===== src/rtl/alu_pkg.sv =====
`default_nettype none
// ============================================================================
// Module   : alu_pkg
// Purpose  : Shared definitions for param_alu_core: MIPS R-type funct codes,
//            control FSM states and the long-operation mode selector.
// Ports    : none (package)
// Revision : 1.0 - initial release
// ============================================================================
package alu_pkg;

    // MIPS R-type funct codes understood by the core
    localparam logic [5:0] AND_F   = 6'd36;
    localparam logic [5:0] OR_F    = 6'd37;
    localparam logic [5:0] ADD_F   = 6'd32;
    localparam logic [5:0] SUB_F   = 6'd34;
    localparam logic [5:0] SLT_F   = 6'd42;
    localparam logic [5:0] SRL_F   = 6'd2;
    localparam logic [5:0] MULTU_F = 6'd25;
    localparam logic [5:0] DIVU_F  = 6'd27;
    localparam logic [5:0] MFHI_F  = 6'd16;
    localparam logic [5:0] MFLO_F  = 6'd18;

    typedef enum logic [0:0] {
        IDLE = 1'b0,
        ITER = 1'b1
    } state_e;

    typedef enum logic [0:0] {
        M_MUL = 1'b0,
        M_DIV = 1'b1
    } mode_e;

    // True for the functions that run through the iterative unit
    function automatic logic is_long_op(input logic [5:0] f);
        return (f == MULTU_F) || (f == DIVU_F);
    endfunction

endpackage : alu_pkg
`default_nettype wire


===== src/rtl/seq_muldiv.sv =====
`default_nettype none
// ============================================================================
// Module   : seq_muldiv
// Purpose  : Iterative unsigned multiplier (shift-add) and restoring divider,
//            one bit per cycle, WIDTH iterations per operation.
// Ports    : clk, reset (async, active-low)
//            start_i   - load operands (issue edge of a MULTU/DIVU)
//            mode_i    - M_MUL / M_DIV, sampled with start_i
//            a_i, b_i  - operands (rs, rt)
//            iter_i    - controller is in its ITER state
//            done_o    - last iteration happens on the coming edge
//            hilo_we_o - write strobe for HI/LO (same as done_o)
//            hi_o/lo_o - HI/LO values to write when hilo_we_o is set
//            err_o     - current operation is a divide by zero
// Revision : 1.0 - initial release
// ============================================================================
module seq_muldiv
    import alu_pkg::*;
#(
    parameter int WIDTH = 32
) (
    input  wire logic             clk,
    input  wire logic             reset,
    input  wire logic             start_i,
    input  wire mode_e            mode_i,
    input  wire logic [WIDTH-1:0] a_i,
    input  wire logic [WIDTH-1:0] b_i,
    input  wire logic             iter_i,
    output logic                  done_o,
    output logic                  hilo_we_o,
    output logic [WIDTH-1:0]      hi_o,
    output logic [WIDTH-1:0]      lo_o,
    output logic                  err_o
);

    localparam int CW = $clog2(WIDTH);

    // acc_q/sh_q form one 2*WIDTH shift register:
    //   multiply: {partial product high, multiplier shifting out / product low}
    //   divide  : {partial remainder,    dividend shifting out / quotient in}
    logic [WIDTH-1:0] acc_q, acc_d;
    logic [WIDTH-1:0] sh_q,  sh_d;
    logic [WIDTH-1:0] opnd_q;           // multiplicand or divisor
    mode_e            mode_q;
    logic             dz_q;
    logic [CW-1:0]    cnt_q;

    logic [WIDTH:0]   mul_sum;
    logic [WIDTH:0]   div_shift;
    logic             div_ge;
    logic [WIDTH-1:0] div_rem;

    always_comb begin
        mul_sum   = {1'b0, acc_q} + (sh_q[0] ? {1'b0, opnd_q} : '0);
        div_shift = {acc_q, sh_q[WIDTH-1]};
        div_ge    = (div_shift >= {1'b0, opnd_q});
        // When div_ge holds the difference is below the divisor, so the
        // low WIDTH bits are exact.
        div_rem   = div_shift[WIDTH-1:0] - opnd_q;
        if (mode_q == M_MUL) begin
            acc_d = mul_sum[WIDTH:1];
            sh_d  = {mul_sum[0], sh_q[WIDTH-1:1]};
        end else begin
            // Divide by zero needs no special path: every step subtracts 0,
            // so the quotient fills with ones and the remainder ends as A.
            acc_d = div_ge ? div_rem : div_shift[WIDTH-1:0];
            sh_d  = {sh_q[WIDTH-2:0], div_ge};
        end
    end

    assign done_o    = iter_i && (cnt_q == CW'(WIDTH - 1));
    assign hilo_we_o = done_o;
    assign hi_o      = acc_d;
    assign lo_o      = sh_d;
    assign err_o     = dz_q;

    always_ff @(posedge clk or negedge reset) begin
        if (!reset) begin
            acc_q  <= '0;
            sh_q   <= '0;
            opnd_q <= '0;
            mode_q <= M_MUL;
            dz_q   <= 1'b0;
            cnt_q  <= '0;
        end else if (start_i) begin
            acc_q  <= '0;
            sh_q   <= (mode_i == M_MUL) ? b_i : a_i;
            opnd_q <= (mode_i == M_MUL) ? a_i : b_i;
            mode_q <= mode_i;
            dz_q   <= (mode_i == M_DIV) && (b_i == '0);
            cnt_q  <= '0;
        end else if (iter_i) begin
            acc_q <= acc_d;
            sh_q  <= sh_d;
            cnt_q <= done_o ? '0 : cnt_q + CW'(1);
        end
    end

endmodule : seq_muldiv
`default_nettype wire


===== src/rtl/param_alu_core.sv =====
`default_nettype none
// ============================================================================
// Module   : param_alu_core
// Purpose  : Handshaked MIPS R-type ALU: single-cycle AND/OR/ADD/SUB/SLT/SRL/
//            MFHI/MFLO plus iterative MULTU/DIVU. Owns the HI/LO pair.
// Ports    : clk, reset (async, active-low)
//            in_valid/in_ready   - request handshake (funct, data_a, data_b)
//            out_valid/out_ready - result handshake (result, err)
//            busy                - MULTU/DIVU iteration in progress
// Revision : 1.0 - initial release
// ============================================================================
module param_alu_core
    import alu_pkg::*;
#(
    parameter int WIDTH = 32,
    parameter int SHW   = $clog2(WIDTH)
) (
    input  wire logic             clk,
    input  wire logic             reset,
    input  wire logic             in_valid,
    output logic                  in_ready,
    input  wire logic [5:0]       funct,
    input  wire logic [WIDTH-1:0] data_a,
    input  wire logic [WIDTH-1:0] data_b,
    output logic                  out_valid,
    input  wire logic             out_ready,
    output logic [WIDTH-1:0]      result,
    output logic                  err,
    output logic                  busy
);

    state_e           state_q;
    logic             out_valid_q;
    logic [WIDTH-1:0] result_q;
    logic             err_q;
    logic [WIDTH-1:0] hi_q, lo_q;

    logic             accept_d;
    logic             long_d;
    mode_e            mode_d;
    logic [WIDTH-1:0] alu_res_d;
    logic             alu_err_d;

    logic             md_done, md_we, md_err;
    logic [WIDTH-1:0] md_hi, md_lo;

    // Gated by reset so the block never advertises ready while held in reset
    assign in_ready  = reset && (state_q == IDLE) && (!out_valid_q || out_ready);
    assign accept_d  = in_valid && in_ready;
    assign long_d    = is_long_op(funct);
    assign mode_d    = (funct == DIVU_F) ? M_DIV : M_MUL;

    assign out_valid = out_valid_q;
    assign result    = result_q;
    assign err       = err_q;
    assign busy      = (state_q == ITER);

    // Single-cycle functional unit
    always_comb begin
        alu_res_d = '0;
        alu_err_d = 1'b0;
        case (funct)
            AND_F:  alu_res_d = data_a & data_b;
            OR_F:   alu_res_d = data_a | data_b;
            ADD_F:  alu_res_d = data_a + data_b;
            SUB_F:  alu_res_d = data_a - data_b;
            SLT_F:  alu_res_d = {{(WIDTH-1){1'b0}}, ($signed(data_a) < $signed(data_b))};
            SRL_F:  alu_res_d = data_a >> data_b[SHW-1:0];
            MFHI_F: alu_res_d = hi_q;
            MFLO_F: alu_res_d = lo_q;
            default: alu_err_d = 1'b1;  // includes MULTU/DIVU, which never use this path
        endcase
    end

    seq_muldiv #(
        .WIDTH (WIDTH)
    ) u_muldiv (
        .clk       (clk),
        .reset     (reset),
        .start_i   (accept_d && long_d),
        .mode_i    (mode_d),
        .a_i       (data_a),
        .b_i       (data_b),
        .iter_i    (state_q == ITER),
        .done_o    (md_done),
        .hilo_we_o (md_we),
        .hi_o      (md_hi),
        .lo_o      (md_lo),
        .err_o     (md_err)
    );

    always_ff @(posedge clk or negedge reset) begin
        if (!reset) begin
            state_q     <= IDLE;
            out_valid_q <= 1'b0;
            result_q    <= '0;
            err_q       <= 1'b0;
            hi_q        <= '0;
            lo_q        <= '0;
        end else begin
            // Retire first; a load on the same edge overrides, giving
            // back-to-back results without a bubble.
            if (out_ready) begin
                out_valid_q <= 1'b0;
            end
            case (state_q)
                IDLE: begin
                    if (accept_d) begin
                        if (long_d) begin
                            state_q <= ITER;
                        end else begin
                            out_valid_q <= 1'b1;
                            result_q    <= alu_res_d;
                            err_q       <= alu_err_d;
                        end
                    end
                end
                ITER: begin
                    if (md_done) begin
                        state_q     <= IDLE;
                        out_valid_q <= 1'b1;
                        result_q    <= md_lo;
                        err_q       <= md_err;
                    end
                end
                default: state_q <= IDLE;
            endcase
            if (md_we) begin
                hi_q <= md_hi;
                lo_q <= md_lo;
            end
        end
    end

endmodule : param_alu_core
`default_nettype wire

===== config.mk =====
export PLATFORM = asap7
export DESIGN_NAME = param_alu_core
export DESIGN_NICKNAME = d
export VERILOG_FILES = /design/src/rtl/alu_pkg.sv /design/src/rtl/seq_muldiv.sv /design/src/rtl/param_alu_core.sv
export SDC_FILE = /design/constraint.sdc
export NUM_CORES = 1
export LEC_CHECK = 0
export BUFFER_PORTS_ARGS = -buffer_cell BUFx3_ASAP7_75t_R
export CORE_AREA = 0.8 0.8 24.2 24.4
export CORNER = WC
export DETAILED_ROUTE_END_ITERATION = 8
export DIE_AREA = 0 0 25 25.2
export GPL_TIMING_DRIVEN = 1
export HOLD_SLACK_MARGIN = 8.0
export PLACE_DENSITY = 0.87
export SYNTH_ARGS = -nofsm -noshare
export SYNTH_HDL_FRONTEND = slang
export SYNTH_SLANG_ARGS = --single-unit

===== constraint.sdc =====
# times in ps, capacitances in fF
create_clock -name clk -period 1347 [get_ports clk]
set_input_delay 269.4 -clock clk [delete_from_list [all_inputs] [get_ports clk]]
set_output_delay 269.4 -clock clk [all_outputs]
set_load 1 [all_outputs]

# Word level (Yosys, flattened, before mapping)
# Cells that the tools add are included.
[totals]
register_bits = 202
inputBits = 74
output_inout_bits = 36
elab_cells = 83
[op_classes]
addsub = 5
magnitude_cmp = 2
eq_ne = 14
shifts = 1
n_mux = 33
n_bitwise = 3
n_reduce_logical = 13
[ops]
columns = ["operator", "count"]
rows = [
  ["32-bit two-way mux", 13],
  ["32-bit case mux with 8 select lines", 1],
  ["32-bit case mux with 2 select lines", 1],
  ["32-bit subtractor", 2],
  ["32-bit by 33-bit adder with 33-bit output", 1],
  ["33-bit by 32-bit >= comparator with 1-bit output", 1],
  ["32-bit adder", 1],
  ["32-bit AND", 1],
  ["32-bit logical NOT", 1],
  ["32-bit < comparator", 1],
  ["32-bit OR", 1],
  ["32-bit by 5-bit right shift with 32-bit output", 1],
  ["6-bit equality test, second input constant", 5],
  ["6-bit by 5-bit equality test with 1-bit output, second input constant", 4],
  ["5-bit two-way mux", 3],
  ["1-bit two-way mux", 12],
  ["8-bit OR reduction", 1],
  ["6-bit by 2-bit equality test with 1-bit output, second input constant", 1],
  ["1-bit logical AND", 6],
  ["1-bit case mux with 2 select lines", 3],
  ["5-bit by 1-bit adder with 5-bit output, second input constant", 1],
  ["5-bit equality test, second input constant", 1],
  ["2-bit inequality test, second input constant", 2],
  ["3-bit AND reduction", 1],
  ["5 further kinds", 6],
]

# Depth between registers and ports, before layout
# Gate-level depths: netlist of run 1.
[logic_depth]
word_depth = 6
mapped_depth = 18
mapped_depth_nobuf = 17

# Modules after synthesis
# A second synthesis of run 1 with hierarchy kept.
[hier_totals]
cells_unflattened = 3197
hier_area_um2 = 376.251
[modules_own_cells]
columns = ["module", "n_inst", "cells_each", "area_each_um2"]
rows = [
  ["seq_muldiv", 1, 1689, 198.900],
  ["param_alu_core", 1, 1508, 177.351],
]

# Worst setup path after synthesis of run 1
# No wires, ideal clock.
[synth_path]
kind = "input port to flip-flop"
from = "input data_a[4]"
to = "register result_q[0], in the netlist result[0]"
setup_time_ps = 35.0
t_arrival_ps = 990.3
slack_ps = 321.8
stages = 18
path_cell_list = "BUFx2 -> XOR2x2 -> NOR2x1 -> AND3x1 -> OA21x2 -> OA21x2 -> OA211x2 -> OR3x1 -> AO21x1 -> OAI21x1 -> FAx1 -> OR5x1 -> OA21x2 -> OA222x2 -> OA211x2 -> NAND2x1 -> OA211x2 -> AO21x1"
[synth_between]
elab_chain_len = 5
elab_cells_between_ends = 6
[synth_rtl]
columns = ["element", "line", "source"]
rows = [
  ["start, declared", "param_alu_core.sv:23", "input wire logic [WIDTH-1:0] data_a,"],
  ["32-bit < comparator / 32-bit by 5-bit right shift with 32-bit output (equally long branches)", "param_alu_core.sv:67, param_alu_core.sv:68", ""],
  ["32-bit case mux with 8 select lines *", "param_alu_core.sv:62", "case (funct)"],
  ["32-bit two-way mux *", "param_alu_core.sv:109", "if (long_d) begin"],
  ["32-bit two-way mux *", "param_alu_core.sv:108", "if (accept_d) begin"],
  ["32-bit case mux with 2 select lines *", "param_alu_core.sv:106", "case (state_q)"],
  ["end signal, assigned", "param_alu_core.sv:113", "result_q <= alu_res_d;"],
  ["end signal, assigned", "param_alu_core.sv:122", "result_q <= md_lo;"],
  ["end, declared", "param_alu_core.sv:34", "logic [WIDTH-1:0] result_q;"],
]
# Mark *: on every way between the ends. The rest lies on a longest branch, timed or not. The select of a mux whose other input is x is not followed.
# A chain may end at the register's enable or synchronous reset.

# Final worst setup path of run 1
[layout_path]
from = "input data_b[4]"
to = "register result_q[0], in the netlist result[0]"
[layout_between]
elab_chain_len = 5
elab_cells_between_ends = 6
[layout_rtl]
columns = ["element", "line", "source"]
rows = [
  ["start, declared", "param_alu_core.sv:24", "input wire logic [WIDTH-1:0] data_b,"],
  ["32-bit < comparator / 32-bit by 5-bit right shift with 32-bit output (equally long branches)", "param_alu_core.sv:67, param_alu_core.sv:68", ""],
  ["32-bit case mux with 8 select lines *", "param_alu_core.sv:62", ""],
  ["32-bit two-way mux *", "param_alu_core.sv:109", ""],
  ["32-bit two-way mux *", "param_alu_core.sv:108", ""],
  ["32-bit case mux with 2 select lines *", "param_alu_core.sv:106", ""],
]
# Marked as above.

==> results of run 1 <==
==> critical path: cells and delay by family <==
kind | cells | cell delay [ps]
AOI/OAI and AO/OA | 10 | 414
adders and majority gates | 2 | 85
and+or+nand+nor | 4 | 214
buffers and inverters | 2 | 130
==> final cells by class <==
| class | count | share of cell area, % |
|---|---|---|
| Clock buffer | 14 | 1.03 |
| Clock inverter | 7 | 0.317 |
| Inverter | 241 | 2.79 |
| Multi-Input combinational cell | 2421 | 68.9 |
| Sequential cell | 202 | 20.1 |
| Tap cell | 174 | 1.33 |
| Tie cell | 202 | 2.31 |
| Timing Repair Buffer | 141 | 3.28 |
==> per-layer routing <==
metal | global-route usage, % | routed length, µm
M2 | 42.7 | 2840
M7 | 0.0705 | 4
M3 | 39.1 | 5080
M4 | 4.67 | 1810
M6 | 0 | 0
M5 | 4.92 | 439
==> worst min path at each step <==
stage | start | end
2_1_floorplan | u_muldiv.err_o | u_muldiv.err_o
6_report | result[6] | result[6]
3_3_place_gp | lo_q[6] | lo_q[6]
3_5_place_dp | hi_q[28] | hi_q[28]
5_1_grt | lo_q[6] | lo_q[6]
4_1_cts | u_muldiv.err_o | u_muldiv.err_o
==> placed cells by master, fill, tap and decap left out, types with 11 or more instances in the layout <==
master,n
BUFx3,110
XNOR2x2,144
OR3x1,129
AOI211x1,12
NAND2x1,211
MAJx2,90
XOR2x2,27
AO32x1,25
OA222x2,16
AND4x1,28
BUFx2,19
AOI21x1,103
TIEHIx1,202
NOR3x1,11
OA22x2,12
AO22x1,14
NOR2x1,129
OAI21x1,83
DFFASRHQNx1,202
OAI22x1,15
OR5x1,20
AO31x2,13
OR2x2,87
AND2x2,254
OR4x1,42
INVx1,236
AO21x1,300
AND3x1,137
AO221x1,77
OA21x2,169
OA211x2,196
==> flip-flops by register name, indices dropped and copies added (netlist names) <==
signal / cells
u_muldiv.sh_q: 32
result: 32
u_muldiv.opnd_q: 32
u_muldiv.acc_q: 32
err: 1
hi_q: 32
u_muldiv.mode_q: 1
u_muldiv.cnt_q: 5
u_muldiv.err_o: 1
busy: 1
out_valid: 1
lo_q: 32
==> kinds of logic after synthesis <==
logic type,synth area share (%)
AND/OR/NAND/NOR,26.0
other,0.0117
XOR/XNOR,7.84
AO/OA/AOI/OAI,33.4
flip-flops,20.6
adder cells (fa/ha/maj),3.39
buffers and inverters,8.75
==> per-stage QoR <==
step	area, µm²	power [mW]	hold slack [ps]
floorplan	381	0.754	77.1
global placement	377	0.815	80.6
detailed placement	377	0.826	82.5
CTS	382	0.931	82.7
global route	382	0.969	85.4
finish	382	0.943	82.6
==> power groups by stage <==
stage,combinational [mW],sequential [mW],clock [mW]
after global placement,0.585,0.230,0
after detailed placement,0.594,0.232,0
after floorplan,0.560,0.194,0
final,0.607,0.231,0.105
after global routing,0.626,0.234,0.108
after CTS,0.597,0.230,0.105
==> Yosys cell counts, types with 27 or more instances <==
master / number / area share, %
MAJx2: 90 / 3.2
INVx1: 239 / 2.8
OR3x1: 129 / 3.0
NAND2x1: 211 / 5.0
AND2x2: 254 / 6.0
OA211x2: 196 / 6.1
AOI21x1: 103 / 3.2
AO21x1: 300 / 7.0
XOR2x2: 27 / 1.2
DFFASRHQNx1: 202 / 21
NOR2x1: 129 / 3.0
OR2x2: 87 / 2.0
AND4x1: 28 / 0.77
OR4x1: 42 / 1.2
OAI21x1: 83 / 2.6
AND3x1: 137 / 3.2
OA21x2: 169 / 4.6
BUFx2: 250 / 4.9
XNOR2x2: 144 / 6.2
AO221x1: 77 / 3.0
==> impl_metrics.toml, run 1 <==
[clocking]
h-tree-depth = 1
cts_max_path_buffers = 3
cts_tree = "built"
clkSinkCount = 202
postCtsSetupBuffers = 0
cts_resized = 0
clk_latency_ps = 117
clk_pin_slew_ps = 24
holdBufCountCts = 0
cts_root_buffer = "BUFx8"
cts_made_buffers = 13

[placed_design]
dpl.cell_count = 3381
place_ws_ps = 207
dp.final_hpwl_um = 7800
io_buffers = 109
gp_congestion = 0.736

[timing]
worst_slew_pin_slew_ps = 306
setup_viol = 0
rsz0062_at_grt = "no"
finClkSkew_ps = 11.0
finalCritPeriodShare_pct = 77.1
relSlewSlack_pct = 4.40
fin_ws_ps = 309
tns_ps = 0
max_freq_mhz = 963
fin_crit_ps = 1038
hold_violations = 0
maxSlewViolCount = 0

[synthesis]
synthesis.area_um2 = 372
ys_warn_count = 1
synth_seq_area_share_pct = 20.6
postSynthAreaPerCell_um2 = 0.118
synth_async_sr_flop_share_pct = 100
synth_ff_type = "DFFASRHQNx1"
netlist_instances = 3148
ys_types = 49
ys_ff_latch = 202

[drt]
wl_per_cell_um = 2.99
via_count = 31800
wl_um = 10200
firstDrtPassIters = 5
antenna_left = 0
drt_iter0_markers = 1015
avgViaCountPerCell = 9.36
drc = 0

[min_path]
min-delay-path-class = "flip-flop to flip-flop"
min_path_cells = 1

[finish]
fillerInstances = 2771
utilization_pct = 69.5
diodes = 0
multi_input_area_um2 = 263
final_cells = 3402
seq_area_um2 = 76.6
drive_gt1_share_pct = 37.4
fin_nets = 3300
area_growth_pct = 2.58

[run_status]
outcome = "finished, final reports clean"

[pwr]
seqPwrFrac_pct = 24.5
leakagePower_nw = 4210
power_switching_share_pct = 43.1
peakVddDrop_v = 0.00116
p_switching_uw = 407
p_comb_share_pct = 64.3
clkPwrFrac_pct = 11.2
power_per_cell_area_nw_per_um2 = 2470
cell_internal_pwr_uw = 532

[floorplanning]
die_area_um2 = 630
io_pins = 110
row_count = 87
die-height_um = 25.2
coreArea_um2 = 549
dieWidth_um = 25
start_util_pct = 67.8

[worst_setup_path]
r2r_cells = 11
critPathLaunch = "data_b[4]"
required_ps = 1429
r2r_start = "u_muldiv.sh_q[0]"
worstSetupPathType = "input pin to flip-flop"
path_max_fanout = 21
worstSetupEndpointType = "flip-flop"
r2r_end = "u_muldiv.acc_q[28]"
worstSetupEndpoint = "result[0]"
crit_chain = "BUFx3 -> INVx1 -> AND2x2 -> MAJx2 -> AO21x1 -> OA21x2 -> OA211x2 -> OR3x1 -> AO21x1 -> OAI21x1 -> FAx1 -> OR5x1 -> OA21x2 -> OA222x2 -> OA211x2 -> NAND2x1 -> OA211x2 -> AO21x1"
arrival_ps = 1120
reg2reg_slack_ps = 437
crit_path_max_incr_delay_ps = 79
crit_path_start_kind = "input pin"
crit_path_top_delay_cell = "INVx1"

[global_routing]
grt_overflow_total = 0
grt_pass1_vias = 27700
grt_max_degree = 92
grt.total_usage_pct = 18.8
grt_pass1_wl_um = 15100

[flow_run]
maxCapViolCount = 0
Power figures use the tool's default switching activity.
==> run 2: changes to the inputs <==
Settings changed: ABC_AREA set to 1, CORE_AREA 0.8 0.8 24.2 24.4 to 0.8 0.8 26.4 26.6, DIE_AREA 0 0 25 25.2 to 0 0 27.2 27.4, PLACE_DENSITY 0.87 to 0.81.
Clock period 1347 ps to 1060 ps, I/O delays scaled along.
==> impl_metrics.toml, run 2 <==
[placed_design]
io_buffers = 109
gp_congestion = 0.704
dpl.cell_count = 4182
dp.final_hpwl_um = 9970

[timing]
worst_slew_pin_slew_ps = 282
finalCritPeriodShare_pct = 77.0
maxSlewViolCount = 0
tns_ps = 0
rsz0062_at_grt = "no"
hold_violations = 0
fin_crit_ps = 816
finClkSkew_ps = 11.8
setup_viol = 0
max_freq_mhz = 1230
relSlewSlack_pct = 11.9

[finish]
fillerInstances = 3830
diodes = 0
final_common_cell = "INVx1"
fin_nets = 4038
final_cells = 4206
area_growth_pct = 4.95
final_cell_mix = "571 x INVx1, 465 x NAND2x1, 460 x NOR2x1"
drive_gt1_share_pct = 18.6
utilization_pct = 66.3

[clocking]
cts_resized = 0
clk_pin_slew_ps = 25
cts_made_buffers = 14
holdBufCountCts = 0
cts_tree = "built"
h-tree-depth = 1
clkSinkCount = 202
postCtsSetupBuffers = 0
cts_root_buffer = "BUFx8"
clk_latency_ps = 121
cts_max_path_buffers = 3

[worst_setup_path]
critPathLaunch = "u_muldiv.sh_q[0]"
worstSetupEndpointType = "flip-flop"
path_max_fanout = 22
worstSetupPathType = "flip-flop to flip-flop"
r2r_start = "u_muldiv.sh_q[0]"
crit_path_start_kind = "flip-flop"
required_ps = 1139
arrival_ps = 895

[synthesis]
ys_types = 45
synth_async_sr_flop_share_pct = 100
ys_warn_count = 1
synth_top_area_share_pct = 18.5
yosysMostFrequentCell = "INVx1"
postSynthAreaPerCell_um2 = 0.110
netlist_instances = 3769
synthesis.area_um2 = 414
synth_ff_type = "DFFASRHQNx1"
synth_top_area_cell = "DFFASRHQNx1"
synth_area_leaders = "DFFASRHQNx1 19%, AOI21x1 12%, OAI21x1 11%, NAND2x1 9.8%, NOR2x1 9.7%"
ys_ff_latch = 202
synth_common_cells = "576 x INVx1, 465 x NAND2x1, 460 x NOR2x1"
synth_seq_area_share_pct = 18.5

[run_status]
outcome = "finished, final reports clean"

[global_routing]
grt_max_degree = 76
grt_pass1_wl_um = 17500
grt_overflow_total = 0
grt_pass1_vias = 30100
grt.total_usage_pct = 19.1

[drt]
wl_m2_um = 3450
drc = 0
via_count = 34300
maxUsedRoutingLayer = "M7"
avgViaCountPerCell = 8.15
wl_per_cell_um = 2.87
drt_iter0_markers = 801
wl_um = 12100
m4_length_um = 1890
dr_wl_m3_um = 5960
firstDrtPassIters = 4
antenna_left = 0

[floorplanning]
die_area_um2 = 745
row_count = 95
start_util_pct = 63.1
dieWidth_um = 27.2
die-height_um = 27.4
io_pins = 110
coreArea_um2 = 655

[min_path]
worstHoldStart = "u_muldiv.err_o"
min-delay-path-class = "flip-flop to flip-flop"

[pwr]
power_per_cell_area_nw_per_um2 = 2530
p_comb_share_pct = 66.0
clkPwrFrac_pct = 13.6
p_switching_uw = 572
cell_internal_pwr_uw = 523
total_power_mw = 1.10
seqPwrFrac_pct = 20.4
peakVddDrop_v = 0.00128
leakagePower_nw = 4680
power_switching_share_pct = 52.0

[flow_run]
maxCapViolCount = 0
run 2: cell types whose count changed after synthesis, moves of 79 or more:
cell and change:
NAND2x1 +254, AND2x2 -91, OA211x2 -195, NOR2x1 +331
OR3x1 -79, INVx1 +337, AO21x1 -107, BUFx2 -96
OAI21x1 +317, AND3x1 -81, AOI21x1 +337, XNOR2x2 -112
run 2: final timing paths:
kind | to | slack [ps] | cells past startpoint
min | u_muldiv.err_o | 90 | 1
max in group asynchronous | u_muldiv.opnd_q[2] | 590 | 3
max | u_muldiv.acc_q[31] | 244 | 13
max reg2reg | u_muldiv.acc_q[31] | 244 | 13
min reg2reg | u_muldiv.err_o | 90 | 1
min in group asynchronous | u_muldiv.sh_q[23] | 104 | 1
run 2: final cells by class:
class | instances | area, µm² | share of cell area [%]
sequential | 202 | 76.6 | 17.6
tie | 202 | 8.84 | 2.03
tap | 238 | 6.94 | 1.60
timing repair buffer | 156 | 13.6 | 3.12
multi-input combinational | 2788 | 296 | 68.1
inverter | 596 | 26.5 | 6.10
clock inverter | 8 | 1.31 | 0.302
clock buffer | 16 | 4.58 | 1.05
run 2: worst max-delay path: stages, from the launching register on:
cell	delay, ps
DFFASRHQNx1	174
INVx4	86
NAND2x1	52
FAx1	96
INVx1	56
OAI21x1	45
INVx1	23
OAI21x1	53
AOI21x1	39
INVx1	36
NAND2x1	22
AOI21x1	25
AOI21x1	36
OAI21x1	23
run 2: per-stage QoR:
stage,hold slack [ps],setup slack (ps),area (µm²)
after floorplan,79.8,233,423
after global placement,85.6,158,428
after detailed placement,86.1,155,428
after CTS,87.6,248,434
after global routing,90.4,214,434
final,90.4,244,434
run 2: per-layer routing:
metal	vias to the layer above	track usage, %
M5	8	7.34
M1	12400	-
M4	418	5.18
M7	-	0
M2	18500	41.3
M6	2	0
M3	3006	39.6
run 2: logic make-up after synthesis:
logic type / share of synthesized area [%]
adder cells (fa/ha/maj): 0.610
AO/OA/AOI/OAI: 35.4
other: 0.0106
buffers and inverters: 9.96
AND/OR/NAND/NOR: 30.6
flip-flops: 18.5
XOR/XNOR: 4.97
run 2: power groups by stage:
stage / Sequential (mW) / Combinational (mW) / Clock (mW)
finish: 0.224 / 0.725 / 0.150
global route: 0.226 / 0.753 / 0.154
CTS: 0.223 / 0.718 / 0.148
detailed placement: 0.226 / 0.716 / 0
global placement: 0.226 / 0.710 / 0
floorplan: 0.212 / 0.635 / 0
==> run 3: changes to the inputs <==
Clock period 1060 ps to 787 ps, I/O delays scaled along.
==> impl_metrics.toml, run 3 (synthesized netlist as in run 2, its figures left out) <==
[drt]
via_count = 34900
avgViaCountPerCell = 8.14
maxUsedRoutingLayer = "M7"
wl_per_cell_um = 2.85
wl_um = 12200
m4_length_um = 1890
dr_wl_m3_um = 6050
drt_iter0_markers = 620
drc = 0
wl_m2_um = 3540
firstDrtPassIters = 4
antenna_left = 0

[worst_setup_path]
reg2reg_slack_ps = 64
worstSetupPathType = "flip-flop to flip-flop"
crit_path_start_kind = "flip-flop"
required_ps = 865
critPathLaunch = "u_muldiv.sh_q[0]"
worstSetupEndpoint = "u_muldiv.acc_q[17]"
r2r_end = "u_muldiv.acc_q[17]"
path_max_fanout = 15
worstSetupEndpointType = "flip-flop"
r2r_cells = 14
arrival_ps = 801
r2r_start = "u_muldiv.sh_q[0]"

[pwr]
clkPwrFrac_pct = 13.5
peakVddDrop_v = 0.00182
p_comb_share_pct = 66.6
leakagePower_nw = 4800
power_per_cell_area_nw_per_um2 = 3370
cell_internal_pwr_uw = 711
total_power_mw = 1.49
p_switching_uw = 769
seqPwrFrac_pct = 19.9
power_switching_share_pct = 51.8

[timing]
setup_viol = 0
maxSlewViolCount = 0
hold_violations = 0
tns_ps = 0
rsz0062_at_grt = "no"
worst_slew_pin_slew_ps = 266
finalCritPeriodShare_pct = 91.8
finClkSkew_ps = 14.7
max_freq_mhz = 1380
fin_crit_ps = 723
fin_ws_ps = 64.3
relSlewSlack_pct = 16.9

[finish]
multi_input_area_um2 = 296
final_common_cell = "INVx1"
fin_nets = 4120
final_cell_mix = "571 x INVx1, 465 x NAND2x1, 460 x NOR2x1"
diodes = 0
area_growth_pct = 6.64
drive_gt1_share_pct = 20.3
fillerInstances = 3822
seq_area_um2 = 76.6

[floorplanning]
die-height_um = 27.4
die_area_um2 = 745
row_count = 95
io_pins = 110
coreArea_um2 = 655
start_util_pct = 63.1
dieWidth_um = 27.2

[clocking]
cts_resized = 0
cts_made_buffers = 14
clkSinkCount = 202
cts_root_buffer = "BUFx8"
clk_latency_ps = 124
h-tree-depth = 1
postCtsSetupBuffers = 0
cts_tree = "built"
cts_max_path_buffers = 3
holdBufCountCts = 0
clk_pin_slew_ps = 29

[run_status]
outcome = "finished, final reports clean"

[global_routing]
grt_pass1_wl_um = 17600
grt_pass1_vias = 30300
grt_max_degree = 80
grt.total_usage_pct = 19.2
grt_overflow_total = 0

[placed_design]
io_buffers = 109
gp_congestion = 0.689
dp.final_hpwl_um = 10100
place_ws_ps = 8.63

[min_path]
min-delay-path-class = "input pin to async pin"

[flow_run]
maxCapViolCount = 0
run 3: cell count changes in the layout (fill, tap and decap cells not counted), sizes merged:
cell and delta:
INV -2, BUF +82, CKINVDC +2
run 3: worst max-delay path, stage by stage (launching register included):
cell and delay (ps):
DFFASRHQNx1 120, BUFx2 106, NOR2x1 59, XOR2x2 63, NAND2x1 30, INVx1 25
NAND2x1 42, NOR2x2 30, OAI21x1 29, AOI21x1 35, NOR2x1 25, NAND2x1 18
AOI21x1 27, NOR2x1 37, OAI21x1 22
run 3: how the worst min path moves through the flow:
stage | endpoint | start | slack [ps] | cells past startpoint
2_1_floorplan | u_muldiv.err_o | u_muldiv.err_o | 80 | 1
3_3_place_gp | u_muldiv.err_o | u_muldiv.err_o | 95 | 1
3_5_place_dp | u_muldiv.err_o | u_muldiv.err_o | 95 | 1
4_1_cts | result[23] | reset | 42 | 1
5_1_grt | result[22] | reset | 40 | 1
6_report | result[26] | reset | 41 | 1
run 3: stage by stage:
step / instance area (µm²) / hold slack [ps] / instances / util (%)
2_1_floorplan: 423 / 79.8 / 3970 / -
3_3_place_gp: 435 / 95.1 / 4264 / 66.4
3_5_place_dp: 435 / 95.1 / 4264 / 66.4
4_1_cts: 441 / 42.2 / 4288 / 67.3
5_1_grt: 441 / 39.8 / 4288 / 67.3
6_report: 441 / 40.6 / 4288 / 67.3
run 3: area by class of cell:
type	count	area share, %
inverters	596	6.00
repair buffers	238	4.59
clock inverters	8	0.373
multi-input cells	2788	67.1
well taps	238	1.57
flip-flops and latches	202	17.4
tie cells	202	2.00
clock buffers	16	1.04
run 3: metal layers:
layer,GRT usage [%],up-vias
M6,0,2
M5,6.73,12
M1,-,12500
M4,5.13,376
M7,0.245,-
M3,40.1,3092
M2,41.5,18900
run 3: power groups by stage:
stage | logic, mW | registers, mW | clock network (mW)
after floorplan | 0.854 | 0.285 | 0
after global placement | 0.969 | 0.298 | 0
after CTS | 0.979 | 0.295 | 0.199
after detailed placement | 0.977 | 0.299 | 0
final | 0.989 | 0.296 | 0.201
after global routing | 1.03 | 0.298 | 0.207
